$ cat config.mk
export PLATFORM = ihp-sg13g2
export DESIGN_NAME = mem_port_arbiter
export DESIGN_NICKNAME = d
export VERILOG_FILES = /design/src/rtl/mem_port_arbiter_pkg.sv /design/src/rtl/arb_req_reg.sv /design/src/rtl/mem_port_arbiter.sv
export SDC_FILE = /design/constraint.sdc
export NUM_CORES = 1
export LEC_CHECK = 0
export ABC_AREA = 1
export BUFFER_PORTS_ARGS = -buffer_cell sg13g2_buf_2
export CORE_MARGIN = 25
export CORE_UTILIZATION = 49
export CTS_BUF_LIST = sg13g2_buf_8
export CTS_CLUSTER_SIZE = 6
export DETAILED_ROUTE_END_ITERATION = 10
export GPL_ROUTABILITY_DRIVEN = 0
export PLACE_DENSITY = 0.87
export REMOVE_ABC_BUFFERS = 1
export SYNTH_ARGS = -nofsm -noshare
export SYNTH_HDL_FRONTEND = slang
export SYNTH_SLANG_ARGS = --single-unit
$ cat constraint.sdc
create_clock -name clk -period 2.4 [get_ports clk]
set_input_delay 0.36 -clock clk [delete_from_list [all_inputs] [get_ports clk]]
set_output_delay 0.36 -clock clk [all_outputs]
set_load 0.01 [all_outputs]
$ cat src/rtl/mem_port_arbiter_pkg.sv
// Shared definitions for mem_port_arbiter: one-hot state encodings,
// owner encoding and the captured request type.
package mem_port_arbiter_pkg;

    localparam logic [5:0] ARB_IDLE   = 6'b000001;
    localparam logic [5:0] ARB_I_REQ  = 6'b000010;
    localparam logic [5:0] ARB_I_RESP = 6'b000100;
    localparam logic [5:0] ARB_D_RD   = 6'b001000;
    localparam logic [5:0] ARB_D_WR   = 6'b010000;
    localparam logic [5:0] ARB_D_RESP = 6'b100000;

    localparam logic OWN_INST = 1'b0;
    localparam logic OWN_DATA = 1'b1;

    typedef enum logic [5:0] {
        S_IDLE   = ARB_IDLE,
        S_I_REQ  = ARB_I_REQ,
        S_I_RESP = ARB_I_RESP,
        S_D_RD   = ARB_D_RD,
        S_D_WR   = ARB_D_WR,
        S_D_RESP = ARB_D_RESP
    } arb_state_e;

    typedef enum logic {
        REQ_READ  = 1'b0,
        REQ_WRITE = 1'b1
    } req_type_e;

endpackage

$ cat src/rtl/arb_req_reg.sv
// Capture register for the granted request (addr/wdata/wstrb/type).
// Downstream request fields are driven only from here, so they stay
// stable while the memory side stalls.
module arb_req_reg
    import mem_port_arbiter_pkg::*;
#(
    parameter int ADDR_W = 32,
    parameter int DATA_W = 32
) (
    input  logic                clk,
    input  logic                rst,
    input  logic                load,
    input  logic [ADDR_W-1:0]   addr_i,
    input  logic [DATA_W-1:0]   wdata_i,
    input  logic [DATA_W/8-1:0] wstrb_i,
    input  req_type_e           type_i,
    output logic [ADDR_W-1:0]   addr_o,
    output logic [DATA_W-1:0]   wdata_o,
    output logic [DATA_W/8-1:0] wstrb_o,
    output req_type_e           type_o
);

    logic [ADDR_W-1:0]   addr_q,  addr_d;
    logic [DATA_W-1:0]   wdata_q, wdata_d;
    logic [DATA_W/8-1:0] wstrb_q, wstrb_d;
    req_type_e           type_q,  type_d;

    // Hold the request unless a new grant loads it
    always_comb begin
        addr_d  = addr_q;
        wdata_d = wdata_q;
        wstrb_d = wstrb_q;
        type_d  = type_q;
        if (load) begin
            addr_d  = addr_i;
            wdata_d = wdata_i;
            wstrb_d = wstrb_i;
            type_d  = type_i;
        end
    end

    // Request register, cleared on reset
    always_ff @(posedge clk) begin
        if (rst) begin
            addr_q  <= '0;
            wdata_q <= '0;
            wstrb_q <= '0;
            type_q  <= REQ_READ;
        end else begin
            addr_q  <= addr_d;
            wdata_q <= wdata_d;
            wstrb_q <= wstrb_d;
            type_q  <= type_d;
        end
    end

    assign addr_o  = addr_q;
    assign wdata_o = wdata_q;
    assign wstrb_o = wstrb_q;
    assign type_o  = type_q;

endmodule

$ cat src/rtl/mem_port_arbiter.sv
// Shares one memory port between the instruction-fetch and data
// load/store channels. One transaction in flight; the response is
// steered combinationally to the granted side.
// Optional macro ARB_RR_EN: round-robin between fetch and data instead
// of fixed data-over-fetch priority.
module mem_port_arbiter
    import mem_port_arbiter_pkg::*;
#(
    parameter int ADDR_W = 32,
    parameter int DATA_W = 32
) (
    input  logic                clk,
    input  logic                rst,
    // fetch channel
    input  logic [ADDR_W-1:0]   PC,
    input  logic                Inst_Req_Valid,
    output logic                Inst_Req_Ready,
    output logic [DATA_W-1:0]   Instruction,
    output logic                Inst_Valid,
    input  logic                Inst_Ready,
    // data channel
    input  logic [ADDR_W-1:0]   Address,
    input  logic                MemWrite,
    input  logic [DATA_W-1:0]   Write_data,
    input  logic [DATA_W/8-1:0] Write_strb,
    input  logic                MemRead,
    output logic                Mem_Req_Ready,
    output logic [DATA_W-1:0]   Read_data,
    output logic                Read_data_Valid,
    input  logic                Read_data_Ready,
    // downstream memory port
    output logic [ADDR_W-1:0]   mem_addr,
    output logic [DATA_W-1:0]   mem_wdata,
    output logic [DATA_W/8-1:0] mem_wstrb,
    output logic                mem_wen,
    output logic                mem_ren,
    input  logic                mem_req_ready,
    input  logic [DATA_W-1:0]   mem_rdata,
    input  logic                mem_rdata_valid,
    output logic                mem_rdata_ready
);

    arb_state_e          state_q, state_d;
    logic                load;
    logic [ADDR_W-1:0]   ld_addr;
    logic [DATA_W-1:0]   ld_wdata;
    logic [DATA_W/8-1:0] ld_wstrb;
    req_type_e           ld_type;
    req_type_e           req_type;
    logic                grant_data;

`ifdef ARB_RR_EN
    logic last_owner_q, last_owner_d;

    // Data wins unless fetch is also waiting and data was served last
    always_comb begin
        grant_data = (MemRead | MemWrite) &
                     (~Inst_Req_Valid | (last_owner_q == OWN_INST));
    end

    // Remember which side was granted most recently
    always_ff @(posedge clk) begin
        if (rst) last_owner_q <= OWN_INST;
        else     last_owner_q <= last_owner_d;
    end
`else
    // Fixed priority: any data request beats a fetch
    always_comb begin
        grant_data = MemRead | MemWrite;
    end
`endif

    arb_req_reg #(
        .ADDR_W (ADDR_W),
        .DATA_W (DATA_W)
    ) u_req_reg (
        .clk     (clk),
        .rst     (rst),
        .load    (load),
        .addr_i  (ld_addr),
        .wdata_i (ld_wdata),
        .wstrb_i (ld_wstrb),
        .type_i  (ld_type),
        .addr_o  (mem_addr),
        .wdata_o (mem_wdata),
        .wstrb_o (mem_wstrb),
        .type_o  (req_type)
    );

    // State register; reset drops any in-flight transaction
    always_ff @(posedge clk) begin
        if (rst) state_q <= S_IDLE;
        else     state_q <= state_d;
    end

    // Next state, grant capture and request/response steering
    always_comb begin
        state_d         = state_q;
        load            = 1'b0;
        ld_addr         = '0;
        ld_wdata        = '0;
        ld_wstrb        = '0;
        ld_type         = REQ_READ;
        Inst_Req_Ready  = 1'b0;
        Mem_Req_Ready   = 1'b0;
        Instruction     = '0;
        Inst_Valid      = 1'b0;
        Read_data       = '0;
        Read_data_Valid = 1'b0;
        mem_wen         = 1'b0;
        mem_ren         = 1'b0;
        // no owner outside the response phases: drain stale beats
        mem_rdata_ready = 1'b1;
`ifdef ARB_RR_EN
        last_owner_d    = last_owner_q;
`endif
        case (state_q)
            S_IDLE: begin
                if (grant_data) begin
                    load    = 1'b1;
                    ld_addr = Address;
`ifdef ARB_RR_EN
                    last_owner_d = OWN_DATA;
`endif
                    if (MemRead) begin
                        ld_type = REQ_READ;
                        state_d = S_D_RD;
                    end else begin
                        ld_type  = REQ_WRITE;
                        ld_wdata = Write_data;
                        ld_wstrb = Write_strb;
                        state_d  = S_D_WR;
                    end
                end else if (Inst_Req_Valid) begin
                    load    = 1'b1;
                    ld_addr = PC;
                    ld_type = REQ_READ;
                    state_d = S_I_REQ;
`ifdef ARB_RR_EN
                    last_owner_d = OWN_INST;
`endif
                end
            end
            S_I_REQ: begin
                mem_ren        = (req_type == REQ_READ);
                Inst_Req_Ready = mem_req_ready;
                if (mem_req_ready) state_d = S_I_RESP;
            end
            S_D_RD: begin
                mem_ren       = (req_type == REQ_READ);
                Mem_Req_Ready = mem_req_ready;
                if (mem_req_ready) state_d = S_D_RESP;
            end
            S_D_WR: begin
                mem_wen       = (req_type == REQ_WRITE);
                Mem_Req_Ready = mem_req_ready;
                if (mem_req_ready) state_d = S_IDLE;
            end
            S_I_RESP: begin
                Instruction     = mem_rdata;
                Inst_Valid      = mem_rdata_valid;
                mem_rdata_ready = Inst_Ready;
                if (mem_rdata_valid && Inst_Ready) state_d = S_IDLE;
            end
            S_D_RESP: begin
                Read_data       = mem_rdata;
                Read_data_Valid = mem_rdata_valid;
                mem_rdata_ready = Read_data_Ready;
                if (mem_rdata_valid && Read_data_Ready) state_d = S_IDLE;
            end
            default: state_d = S_IDLE;
        endcase
    end

endmodule

==> results_tabular.tex, run 1 <==
\begin{tabular}{lr}
\hline
Metric & Value \\
\hline
\multicolumn{2}{l}{\textbf{Layout}} \\
\quad Area of the multi-input gates & 0.00322 mm2 \\
\quad Layout net count & 1057 \\
\quad Antenna cell count & 0 \\
\quad Filler instances & between 800 and 900 \\
\quad Post-synthesis to final-layout area growth & 41.0\% \\
\quad Ratio of cells with drive above 1 in the final layout & 0.366 \\
\quad Non-Filler Instances & 919 \\
\quad Area occupied by registers & 0.00367 mm2 \\
\multicolumn{2}{l}{\textbf{Synth}} \\
\quad Count of distinct cell types in the synthesized netlist & 23 \\
\quad Cell with the most instances after synthesis & sg13g2\_nor2\_1 \\
\quad Combined area of all synthesized cells & 0.00786 mm2 \\
\quad Yosys warnings & 1 \\
\quad Most frequent cells after synthesis & sg13g2\_nor2\_1, sg13g2\_a21oi\_1, sg13g2\_dfrbpq\_1 \\
\quad Cell types occupying the most area after synthesis & sg13g2\_dfrbpq\_1, sg13g2\_a21oi\_1, sg13g2\_nor2\_1, sg13g2\_o21ai\_1, sg13g2\_nand2\_1 \\
\quad Average cell area after synthesis & 14.8 um2 \\
\quad Post-synthesis register bit count & 75 \\
\quad Post-synth top area share & 0.467 \\
\quad Gate count of the mapped netlist & about 530 \\
\quad Sequential fraction of the synthesis area & 0.467 \\
\quad Library cell occupying the most area in the post-synthesis netlist & sg13g2\_dfrbpq\_1 \\
\quad Primary flip-flop cell chosen by synthesis mapping & sg13g2\_dfrbpq\_1 \\
\multicolumn{2}{l}{\textbf{CTS}} \\
\quad Longest Clk Path Bufs & 2 \\
\quad Root buffer cell & sg13g2\_buf\_8 \\
\quad Clock input transition at the sequential cells of the worst setup and hold paths & approximately 0.030 ns \\
\quad Total clock sinks & 75 \\
\quad Setup fix buffers added after clock tree synthesis & 0 \\
\quad Hold buffer count at CTS & 0 \\
\quad Clock latency reported for the late side of the worst-skew pair & 0.22 ns \\
\quad Number of levels in the clock H-tree & 4 \\
\quad Resized Gates After CTS & 0 \\
\quad CTS tree & built \\
\quad Number of clock buffers inserted by TritonCTS & 17 \\
\multicolumn{2}{l}{\textbf{STA}} \\
\quad Pin slew with the least headroom to its limit & 0.250 ns \\
\quad Final max-slew violation count & 0 \\
\quad Setup repair after global routing missed its margin & false \\
\quad Post-route setup slack & 0.633 ns \\
\quad Top achievable clock speed & 566 MHz \\
\quad Max transition margin & 0.900 \\
\quad Final Critical Period & approximately 1.8 ns \\
\quad Final hold violation count & 0 \\
\quad Clock skew & between 0.005 and 0.006 ns \\
\quad Final setup vio count & 0 \\
\quad Number of max-fanout violations in the final report & 1 \\
\quad Crit share post-route & 0.736 \\
\quad Final TNS setup & 0 ns \\
\multicolumn{2}{l}{\textbf{Power and ir drop}} \\
\quad Leakage component of the power & between 300 and 400 nW \\
\quad Switching fraction of total power & 0.308 \\
\quad Psw & around 1.5 mW \\
\quad Cell internal pwr & 3.38 mW \\
\quad Portion of total power attributed to combinational logic & 0.345 \\
\quad Pwr Density & 442 mW/mm2 \\
\quad Fraction of power consumed by the clock network & 0.172 \\
\quad Worst vdd rail ir drop & approximately 6.3 mV \\
\quad Sequential group share of total power & 0.483 \\
\multicolumn{2}{l}{\textbf{Place}} \\
\quad Estimated wirelength of the detail-placed design & 20300 um \\
\quad Number of buffer cells added on primary ports & roughly 280 \\
\quad Cell total after placement & 897 \\
\quad Setup slack at placement & 0.615 ns \\
\multicolumn{2}{l}{\textbf{Drt}} \\
\quad Routed via count & about 4400 \\
\quad Detailed Routing Iterations Pass 1 & 4 \\
\quad Mean routed wirelength per cell & around 25 um \\
\quad Residual antenna-violating net count after detailed routing & 0 \\
\quad DRC violations left & 0 \\
\quad Post-detailed-routing wire length & about 23000 um \\
\quad Vias per cell & 4.82 \\
\quad Number of violations reported at the end of detailed-routing iteration 0 & around 190 \\
\multicolumn{2}{l}{\textbf{Global routing}} \\
\quad Largest net degree at the start of global routing & 17 \\
\quad Global-route wire length before repair & between 30000 and 40000 um \\
\quad Number of global-route vias before repair & 4482 \\
\quad Remaining Overflow, GRT & 0 \\
\quad Number of antenna violations at the first check in global routing & 0 \\
\quad Total global-route track usage & 0.0971 \\
\multicolumn{2}{l}{\textbf{Outcome}} \\
\quad Result of the run & complete, but fails checks \\
\quad Violations in the final reports & fanout limit \\
\multicolumn{2}{l}{\textbf{Worst setup path}} \\
\quad Maximum fanout along the worst path & 8 \\
\quad Reg-to-reg slack, setup & 0.81 ns \\
\quad Crit path kind & register to primary output \\
\quad Crit path required time & 2.04 ns \\
\quad Crit path arrival time & 1.41 ns \\
\quad Worst Setup Start Kind & register \\
\quad Type of destination of the critical path & primary output \\
\multicolumn{2}{l}{\textbf{Floorplanning}} \\
\quad Tapcells & 0 \\
\quad X dimension of the die & 177 um \\
\quad Ports & 280 \\
\quad Core Footprint & 0.0157 mm2 \\
\quad Initial cell density of the core & 0.501 \\
\quad Number of placement rows & 33 \\
\quad Area of the die & 0.0312 mm2 \\
\quad DIE HEIGHT & 177 um \\
\multicolumn{2}{l}{\textbf{Run}} \\
\quad Max\_cap viols & 0 \\
\multicolumn{2}{l}{\textbf{Hold path}} \\
\quad Worst min path class & register to register \\
\hline
\end{tabular}
-- power by group through the flow --
| stage | combinational (mW) | sequential (mW) | clock [mW] |
|---|---|---|---|
| after CTS | 1.69 | 2.37 | 0.858 |
| final | 1.69 | 2.36 | 0.843 |
| after global routing | 1.88 | 2.39 | 0.911 |
| after detailed placement | 1.69 | 2.38 | 0 |
| after global placement | 1.63 | 2.37 | 0 |
| after floorplan | 0.881 | 2.41 | 0 |
-- stage by stage --
stage / power, mW / cell area [um2] / util / hold slack, ns
final: 4.89 / 11100 / 0.706 / 0.305
after global routing: 5.18 / 11100 / 0.706 / 0.292
after CTS: 4.92 / 11100 / 0.706 / 0.296
after detailed placement: 4.07 / 10700 / 0.679 / 0.298
after global placement: 4.00 / 10700 / 0.679 / 0.293
after floorplan: 3.29 / 7740 / - / 0.280
-- registers in the layout, summed over array words and instances (netlist names) --
register / cells
state_q: 6
u_req_reg.addr_o: 32
u_req_reg.type_o: 1
u_req_reg.wdata_o: 32
u_req_reg.wstrb_o: 4
-- worst paths after layout --
path,from,end,cells past startpoint
setup / recovery,state_q[5],Instruction[29],8
hold / removal,u_req_reg.wdata_o[26],u_req_reg.wdata_o[26],2
setup reg to reg,state_q[5],u_req_reg.addr_o[31],10
hold reg to reg,u_req_reg.wdata_o[26],u_req_reg.wdata_o[26],2
-- cell type report --
class,count,share of cell area
Inverter,50,0.0275
Tie cell,75,0.0491
Sequential cell,75,0.332
Multi-Input combinational cell,366,0.290
Clock buffer,17,0.0362
Clock inverter,5,0.00246
Timing Repair Buffer,331,0.263
-- placed cells by master, fill, tap and decap left out --
cell               n
sg13g2_nor2b_1    36
sg13g2_nor2_1     85
sg13g2_a21oi_1    76
sg13g2_inv_16      1
sg13g2_buf_8      17
sg13g2_inv_1      52
sg13g2_inv_2       2
sg13g2_tiehi      75
sg13g2_o21ai_1    54
sg13g2_nand2_2     5
sg13g2_nor2_2      4
sg13g2_nand2b_1    1
sg13g2_dfrbpq_1   75
sg13g2_nand3_1    10
sg13g2_nand2_1    64
sg13g2_buf_1      50
sg13g2_a21oi_2    25
sg13g2_a22oi_1     4
sg13g2_buf_2     281
sg13g2_nand4_1     1
sg13g2_nor2b_2     1
-- routing by layer --
metal   share of wire  vias up  wire length (um)  track usage
Metal4          0.014        0               329            0
Metal1              -     2460                 -            -
Metal5              0        -                 0            0
Metal3           0.52       46             12000        0.175
Metal2           0.47     1926             10900        0.217
-- worst max-delay path, cell delays in order, from the launching register on --
cell and delay [ns]:
sg13g2_dfrbpq_1 0.20, sg13g2_nor2_2 0.13, sg13g2_nand2_1 0.08, sg13g2_nor2_1 0.11, sg13g2_inv_1 0.13, sg13g2_buf_1 0.16, sg13g2_buf_1 0.17, sg13g2_nor2_1 0.09
sg13g2_buf_2 0.11
-- kinds of logic (layout without fill, tap and decap cells) --
kind of cell    count (synthesis)  in the layout  synth area share
compound gates                159            159             0.202
buf+inv                        89            403             0.123
flops                          75             75             0.467
other cells                     1             75          0.000923
simple gates                  207            207             0.207
(Power assumes the default switching activity.)
==> run 2, diff against run 1 <==
- ABC_AREA: 1 -> 0
- CORE_UTILIZATION: 49 -> 42
- PLACE_DENSITY: 0.87 -> 0.79
- clock period: 2.4 -> 1.5 ns (I/O delays scaled with it)
==> run 2 against run 1 <==
Effect of this change:
- the run still ends with fanout limit unresolved
- global-route usage shrank 0.64 points
- cell count shrank 3.0%
- combinational power shrank 36%
- via count grew 0.32%
- clock skew shrank 0.0019 ns
- synthesized area shrank 0.81%
- synthesized cell count shrank 8.9%
- die area grew 11%
- sequential share of layout area shrank 0.52 points
- largest cell class unchanged
- largest power group unchanged
- highest routed layer is now Metal5
==> results_tabular.tex, run 2 <==
\begin{tabular}{lr}
\hline
Metric & Value \\
\hline
\multicolumn{2}{l}{\textbf{Outcome}} \\
\quad Result of the run & complete, but fails checks \\
\quad Violations in the final reports & fanout limit \\
\multicolumn{2}{l}{\textbf{Place}} \\
\quad Estimated wirelength of the detail-placed design & 21000 um (+3.5\%) \\
\quad Number of buffer cells added on primary ports & 279 (unchanged) \\
\quad Setup slack at placement & 0.129 ns (-0.486 ns) \\
\multicolumn{2}{l}{\textbf{Floorplanning}} \\
\quad DIE HEIGHT & 186 um (+5.4\%) \\
\quad Initial cell density of the core & 0.435 (-0.0657) \\
\quad Core Footprint & 0.0179 mm2 (+14\%) \\
\quad X dimension of the die & 186 um (+5.4\%) \\
\quad Number of placement rows & 35 (+6.1\%) \\
\quad Tapcells & 0 (unchanged) \\
\quad Ports & 280 (unchanged) \\
\quad Area of the die & 0.0347 mm2 (+11\%) \\
\multicolumn{2}{l}{\textbf{Layout}} \\
\quad Post-synthesis to final-layout area growth & 44.7\% \\
\quad Layout net count & 1029 (-2.6\%) \\
\quad Area occupied by registers & 0.00368 mm2 (+0.20\%) \\
\quad Leading cell types in the layout, fill and taps excluded & sg13g2\_buf\_2, sg13g2\_nand2\_1, sg13g2\_tiehi, sg13g2\_a21oi\_1, sg13g2\_dfrbpq\_1 \\
\quad Antenna cell count & 0 (unchanged) \\
\quad Share of the core filled with cells & 0.630 (-0.0764) \\
\quad Ratio of cells with drive above 1 in the final layout & 0.369 (+0.00363) \\
\quad Most common library cell in the layout ignoring fill and taps & sg13g2\_buf\_2 \\
\quad Filler instances & 931 (+14\%) \\
\quad Area of the multi-input gates & 0.00342 mm2 (+6.4\%) \\
\multicolumn{2}{l}{\textbf{Worst setup path}} \\
\quad Number of cell instances on the worst register-to-register path & 7 (-3) \\
\quad Crit path required time & 1.27 ns (-0.77 ns) \\
\quad Maximum fanout along the worst path & 8 (unchanged) \\
\quad Crit path kind & register to primary output \\
\quad Levels on crit path & 7 (-1) \\
\quad Top Family by Delay on Critical Path & buffers and inverters \\
\quad Worst Setup Start Kind & register \\
\quad Worst path slowest cell & sg13g2\_dfrbpq\_2 \\
\quad Slowest Stage Delay on Critical Path & 0.19 ns (about the same) \\
\quad Type of destination of the critical path & primary output \\
\quad Buffer and inverter count on the worst path & 4 (unchanged) \\
\quad Critical path, cell by cell & nor4\_2 -> buf\_1 -> and2\_2 -> buf\_1 -> buf\_2 -> and2\_1 -> buf\_2 \\
\quad Crit path arrival time & 1.19 ns (-0.22 ns) \\
\multicolumn{2}{l}{\textbf{Global routing}} \\
\quad Number of global-route vias before repair & 4752 (+6.0\%) \\
\quad Global-route wire length before repair & 34600 um (+4.3\%) \\
\quad Largest net degree at the start of global routing & 17 (unchanged) \\
\quad Number of antenna violations at the first check in global routing & 0 (unchanged) \\
\quad Total global-route track usage & 0.0908 (-0.00636) \\
\quad Remaining Overflow, GRT & 0 (unchanged) \\
\multicolumn{2}{l}{\textbf{Drt}} \\
\quad DRC violations left & 0 (unchanged) \\
\quad Routed via count & 4446 (+0.32\%) \\
\quad Number of violations reported at the end of detailed-routing iteration 0 & 177 (-5.9\%) \\
\quad DR top layer & Metal5 \\
\quad Mean routed wirelength per cell & 27.2 um (+7.7\%) \\
\quad Wire length the detailed router placed on Metal2 & 11800 um (+8.8\%) \\
\quad Post-detailed-routing wire length & 24200 um (+4.4\%) \\
\quad Amount of wire on Metal4 after detailed routing & 165 um (-50\%) \\
\quad Vias per cell & 4.99 (+3.5\%) \\
\quad Metal3 WL post-DR & 12200 um (+1.8\%) \\
\quad Residual antenna-violating net count after detailed routing & 0 (unchanged) \\
\quad Detailed Routing Iterations Pass 1 & 4 (unchanged) \\
\multicolumn{2}{l}{\textbf{Power and ir drop}} \\
\quad Switching fraction of total power & 0.219 (-0.0896) \\
\quad Leakage component of the power & 491 nW (+39\%) \\
\quad Psw & 1.20 mW (-20\%) \\
\quad Worst vdd rail ir drop & 8.92 mV (+41\%) \\
\quad Fraction of power consumed by the clock network & 0.247 (+0.075) \\
\quad Cell internal pwr & 4.30 mW (+27\%) \\
\quad Pwr Density & 488 mW/mm2 (+11\%) \\
\quad Portion of total power attributed to combinational logic & 0.198 (-0.147) \\
\quad Sequential group share of total power & 0.555 (+0.072) \\
\multicolumn{2}{l}{\textbf{STA}} \\
\quad Clock skew & 0.00334 ns (-0.00191 ns) \\
\quad Final max-slew violation count & 0 (unchanged) \\
\quad Crit share post-route & 0.945 \\
\quad Number of max-fanout violations in the final report & 1 (unchanged) \\
\quad Worst Hold Slack & 0.178 ns (-0.126 ns) \\
\quad Final setup vio count & 0 (unchanged) \\
\quad Pin slew with the least headroom to its limit & 0.277 ns (+0.0264 ns) \\
\quad Final hold violation count & 0 (unchanged) \\
\quad Top achievable clock speed & 705 MHz \\
\quad Post-route setup slack & 0.0825 ns (-0.551 ns) \\
\quad Final Critical Period & 1.42 ns \\
\quad Max transition margin & 0.890 (-0.0105) \\
\quad Final TNS setup & 0 ns (unchanged) \\
\multicolumn{2}{l}{\textbf{Synth}} \\
\quad Cell types occupying the most area after synthesis & sg13g2\_dfrbpq\_1, sg13g2\_nand2\_1, sg13g2\_a21oi\_1, sg13g2\_and2\_1, sg13g2\_mux2\_1 \\
\quad Library cell occupying the most area in the post-synthesis netlist & sg13g2\_dfrbpq\_1 \\
\quad Post-synthesis register bit count & 75 (unchanged) \\
\quad Count of distinct cell types in the synthesized netlist & 34 (+48\%) \\
\quad Post-synth top area share & 0.471 (+0.00380) \\
\quad Yosys warnings & 1 (unchanged) \\
\quad Average cell area after synthesis & 16.1 um2 (+8.8\%) \\
\quad Cell with the most instances after synthesis & sg13g2\_nand2\_1 \\
\quad Combined area of all synthesized cells & 0.00780 mm2 (-0.81\%) \\
\quad Sequential fraction of the synthesis area & 0.471 (+0.00380) \\
\quad Most frequent cells after synthesis & sg13g2\_nand2\_1, sg13g2\_dfrbpq\_1, sg13g2\_a21oi\_1 \\
\quad Primary flip-flop cell chosen by synthesis mapping & sg13g2\_dfrbpq\_1 \\
\quad Gate count of the mapped netlist & 484 (-8.9\%) \\
\multicolumn{2}{l}{\textbf{CTS}} \\
\quad Root buffer cell & sg13g2\_buf\_8 \\
\quad Hold buffer count at CTS & 0 (unchanged) \\
\quad Clock latency reported for the late side of the worst-skew pair & 0.22 ns (about the same) \\
\quad Total clock sinks & 75 (unchanged) \\
\quad CTS tree & built \\
\quad Number of levels in the clock H-tree & 4 (unchanged) \\
\quad Number of clock buffers inserted by TritonCTS & 17 (unchanged) \\
\quad Longest Clk Path Bufs & 2 (unchanged) \\
\quad Clock input transition at the sequential cells of the worst setup and hold paths & 0.03 ns (about the same) \\
\multicolumn{2}{l}{\textbf{Hold path}} \\
\quad Worst min path class & input pin to register \\
\quad Hold Path Depth & 3 (+1) \\
\multicolumn{2}{l}{\textbf{Run}} \\
\quad Max\_cap viols & 0 (unchanged) \\
\hline
\end{tabular}
==> run 2: cells by family after synthesis <==
family	after synthesis	share of synthesized area
compound gates	84	0.0987
flops	75	0.471
mux	32	0.0745
simple gates	239	0.260
other cells	1	0.000931
buf+inv	50	0.0894
xor+xnor	3	0.00559
==> run 2: layout make-up <==
class                   instances  share of cell area
inverters                       5             0.00241
clock buffers                  17              0.0356
multi-input cells             358               0.303
repair buffers                356               0.282
tie cells                      75              0.0483
clock inverters                 5             0.00241
flip-flops and latches         75               0.326
==> run 2: repair_timing <==
item,CTS,global route
gates resized for setup,5,10
endpoints found under the setup margin,21,68
setup buffers,11,5
pin swaps,2,3
==> run 2: path summary, 6_finish.rpt <==
path,start,to,slack [ns]
max,state_q[3],Instruction[24],0.08
min,Write_data[31],u_req_reg.wdata_o[31],0.18
max reg2reg,state_q[1],u_req_reg.addr_o[17],0.12
min reg2reg,u_req_reg.wdata_o[27],u_req_reg.wdata_o[27],0.29
==> run 2: layer usage <==
| metal | global-route usage | up-vias |
|---|---|---|
| Metal1 | - | 2390 |
| Metal2 | 0.208 | 2017 |
| Metal3 | 0.159 | 37 |
| Metal4 | 0.000394 | 2 |
| Metal5 | 0 | - |
==> run 2: power groups by stage <==
stage	Sequential [mW]	Combinational [mW]	Clock, mW
6_report	3.06	1.09	1.36
3_3_place_gp	3.07	1.03	0
3_5_place_dp	3.08	1.06	0
5_1_grt	3.07	1.21	1.49
2_1_floorplan	3.10	0.450	0
4_1_cts	3.06	1.08	1.39
==> run 2: stage by stage <==
step | power [mW] | cells | area, um2
final | 5.51 | 891 | 11300
after global routing | 5.77 | 891 | 11300
after CTS | 5.53 | 888 | 11200
after detailed placement | 4.14 | 855 | 10700
after global placement | 4.10 | 854 | 10700
after floorplan | 3.55 | 513 | 7660
==> run 2: worst min-delay path, stage by stage <==
cell,delay [ns]
sg13g2_buf_2,0.06
sg13g2_nand2_2,0.03
sg13g2_a21oi_1,0.05
==> run 3, diff against run 2 <==
- CORE_UTILIZATION: 42 -> 49
- PLACE_DENSITY: 0.79 -> 0.87
- clock period: 1.5 -> 1.7 ns (I/O delays scaled with it)
==> run 3 against run 2 <==
Effect of this change:
- the run still ends with fanout limit unresolved
- non-clock buffer count shrank 16
- worst hold slack gained 0.030 ns
- sequential share of layout area grew 0.44 points
- sequential power shrank 12%
- clock power shrank 13%
==> results_tabular.tex, run 3 (synthesis results as in run 2) <==
\begin{tabular}{lr}
\hline
Metric & Value \\
\hline
\multicolumn{2}{l}{\textbf{Outcome}} \\
\quad Result of the run & complete, but fails checks \\
\quad Violations in the final reports & fanout limit \\
\multicolumn{2}{l}{\textbf{Place}} \\
\quad Estimated wirelength of the detail-placed design & 21400 um (+1.8\%) \\
\quad Setup slack at placement & 0.277 ns (+0.147 ns) \\
\quad Number of buffer cells added on primary ports & 279 (unchanged) \\
\quad Cell Area, Placed & 0.0107 mm2 (-0.44\%) \\
\quad Cell total after placement & 852 (-0.35\%) \\
\multicolumn{2}{l}{\textbf{Layout}} \\
\quad Leading cell types in the layout, fill and taps excluded & sg13g2\_buf\_2, sg13g2\_nand2\_1, sg13g2\_dfrbpq\_1, sg13g2\_tiehi, sg13g2\_a21oi\_1 \\
\quad Antenna cell count & 0 (unchanged) \\
\quad Final std cell area, no fill & 0.0111 mm2 (-1.5\%) \\
\quad Ratio of cells with drive above 1 in the final layout & 0.357 (-0.0127) \\
\quad Most common library cell in the layout ignoring fill and taps & sg13g2\_buf\_2 \\
\quad Post-synthesis to final-layout area growth & 42.4\% \\
\quad Layout net count & 1013 (-1.6\%) \\
\quad Non-Filler Instances & 875 (-1.8\%) \\
\quad Share of the core filled with cells & 0.733 (+0.103) \\
\multicolumn{2}{l}{\textbf{Floorplanning}} \\
\quad DIE HEIGHT & 176 um (-5.4\%) \\
\quad Area of the die & 0.0310 mm2 (-11\%) \\
\quad Number of placement rows & 32 (-8.6\%) \\
\quad Ports & 280 (unchanged) \\
\quad Initial cell density of the core & 0.514 (+0.0791) \\
\quad Tapcells & 0 (unchanged) \\
\quad X dimension of the die & 176 um (-5.4\%) \\
\quad Core Footprint & 0.0152 mm2 (-15\%) \\
\multicolumn{2}{l}{\textbf{STA}} \\
\quad Crit share post-route & 0.936 \\
\quad Final TNS setup & 0 ns (unchanged) \\
\quad Setup repair after global routing missed its margin & true \\
\quad Pin slew with the least headroom to its limit & 0.368 ns (+0.0912 ns) \\
\quad Clock skew & 0.00492 ns (+0.00159 ns) \\
\quad Final hold violation count & 0 (unchanged) \\
\quad Post-route setup slack & 0.108 ns (+0.0255 ns) \\
\quad Final max-slew violation count & 0 (unchanged) \\
\quad Final setup vio count & 0 (unchanged) \\
\quad Max transition margin & 0.853 (-0.0364) \\
\quad Number of max-fanout violations in the final report & 1 (unchanged) \\
\quad Final Critical Period & between 1.5 and 2 ns \\
\quad Worst Hold Slack & 0.208 ns (+0.0300 ns) \\
\quad Top achievable clock speed & roughly 630 MHz \\
\multicolumn{2}{l}{\textbf{Worst setup path}} \\
\quad Crit path required time & 1.44 ns (+0.17 ns) \\
\quad Critical path, cell by cell & nor4\_2 -> buf\_1 -> and2\_1 -> buf\_1 -> and2\_1 -> buf\_2 \\
\quad Worst path slowest cell & sg13g2\_dfrbpq\_1 \\
\quad Crit. Startpoint & state\_q[1] \\
\quad Worst Setup Start Kind & register \\
\quad Slowest Stage Delay on Critical Path & 0.26 ns (+0.07 ns) \\
\quad Number of cell instances on the worst register-to-register path & 6 (-1) \\
\quad Crit path kind & register to primary output \\
\quad Type of destination of the critical path & primary output \\
\quad Reg-to-reg slack, setup & 0.31 ns (+0.19 ns) \\
\quad Worst flop-to-flop path startpoint & state\_q[0] \\
\quad Reg2Reg Capture Point & u\_req\_reg.addr\_o[23] \\
\quad Crit path arrival time & 1.34 ns (+0.15 ns) \\
\quad Maximum fanout along the worst path & 8 (unchanged) \\
\multicolumn{2}{l}{\textbf{Hold path}} \\
\quad Worst min path class & input pin to register \\
\quad Worst Hold Endpoint & u\_req\_reg.wdata\_o[29] \\
\quad Launch instance of the worst min-delay path & Write\_data[29] \\
\quad Hold Path Depth & 3 (unchanged) \\
\multicolumn{2}{l}{\textbf{Global routing}} \\
\quad Total global-route track usage & 0.102 (+0.0116) \\
\quad Global-route wire length before repair & 34700 um (+0.52\%) \\
\quad Number of antenna violations at the first check in global routing & 0 (unchanged) \\
\quad Number of global-route vias before repair & 4558 (-4.1\%) \\
\quad Remaining Overflow, GRT & 0 (unchanged) \\
\quad Largest net degree at the start of global routing & 17 (unchanged) \\
\multicolumn{2}{l}{\textbf{CTS}} \\
\quad Longest Clk Path Bufs & 2 (unchanged) \\
\quad Clock input transition at the sequential cells of the worst setup and hold paths & 0.03 ns (about the same) \\
\quad Root buffer cell & sg13g2\_buf\_8 \\
\quad Clock latency reported for the late side of the worst-skew pair & 0.22 ns (about the same) \\
\quad CTS tree & built \\
\quad Number of clock buffers inserted by TritonCTS & 17 (unchanged) \\
\quad Number of levels in the clock H-tree & 4 (unchanged) \\
\quad Total clock sinks & 75 (unchanged) \\
\multicolumn{2}{l}{\textbf{Drt}} \\
\quad Mean routed wirelength per cell & 27.7 um (+1.8\%) \\
\quad Metal3 WL post-DR & 12100 um (-0.93\%) \\
\quad Routed via count & 4432 (-0.31\%) \\
\quad Post-detailed-routing wire length & 24200 um (about the same) \\
\quad Detailed Routing Iterations Pass 1 & 4 (unchanged) \\
\quad Residual antenna-violating net count after detailed routing & 0 (unchanged) \\
\quad Vias per cell & 5.07 (+1.5\%) \\
\quad Number of violations reported at the end of detailed-routing iteration 0 & 205 (+16\%) \\
\quad DRC violations left & 0 (unchanged) \\
\quad Amount of wire on Metal4 after detailed routing & 308 um (+87\%) \\
\quad Wire length the detailed router placed on Metal2 & 11800 um (-0.25\%) \\
\multicolumn{2}{l}{\textbf{Power and ir drop}} \\
\quad Pwr Density & 432 mW/mm2 (-11\%) \\
\quad Pwr Total & 4.80 mW (-13\%) \\
\quad Worst vdd rail ir drop & 12.7 mV (+42\%) \\
\quad Leakage component of the power & 331 nW (-33\%) \\
\multicolumn{2}{l}{\textbf{Run}} \\
\quad Max\_cap viols & 0 (unchanged) \\
\hline
\end{tabular}
run 3: cell count changes in the layout (fill, tap and decap cells not counted), moves of 2 or more:
cell	before	now
sg13g2_dfrbpq_1	71	75
sg13g2_buf_2	291	282
sg13g2_buf_1	60	56
sg13g2_buf_4	2	0
sg13g2_dfrbpq_2	4	0
run 3: final cells by class:
type,instances,area [um2]
clock buffer,17,401
clock inverter,5,27.2
fill,701,4050
inverter,5,27.2
multi-input combinational,358,3420
sequential,75,3670
tie,75,544
timing repair buffer,340,3010
run 3: worst max path at each step:
stage                          end  slack [ns]  depth (start not counted)
5_1_grt             Instruction[4]       -0.01                          6
2_1_floorplan     u_req_reg.type_o       -0.74                          4
6_report            Instruction[4]        0.11                          6
3_3_place_gp   u_req_reg.addr_o[2]        0.34                          8
4_1_cts               Read_data[7]        0.04                          6
3_5_place_dp   u_req_reg.addr_o[1]        0.28                          8
run 3: per-layer routing:
metal | GRT usage | up-vias | share of wire
Metal1 | - | 2357 | -
Metal2 | 0.240 | 2004 | 0.49
Metal3 | 0.176 | 71 | 0.50
Metal4 | 0 | 0 | 0.013
Metal5 | 0 | - | 0
run 3: worst max-delay path: cells and delay by family (launching register included):
kind / cells / cell delay, ns
DFF: 1 / 0.26
buffers and inverters: 3 / 0.37
and+or+nand+nor: 3 / 0.49
run 3: power breakdown:
group	internal [mW]	switching, mW
logic	0.385	0.529
clock network	0.735	0.458
registers	2.63	0.0655
total	3.75	1.05
run 3: repair_timing:
action                                  4_1_cts  5_1_grt
endpoints found under the setup margin        0       12
setup buffers                                 0        1
gates resized for setup                       0        3
hold buffers                                  0        0
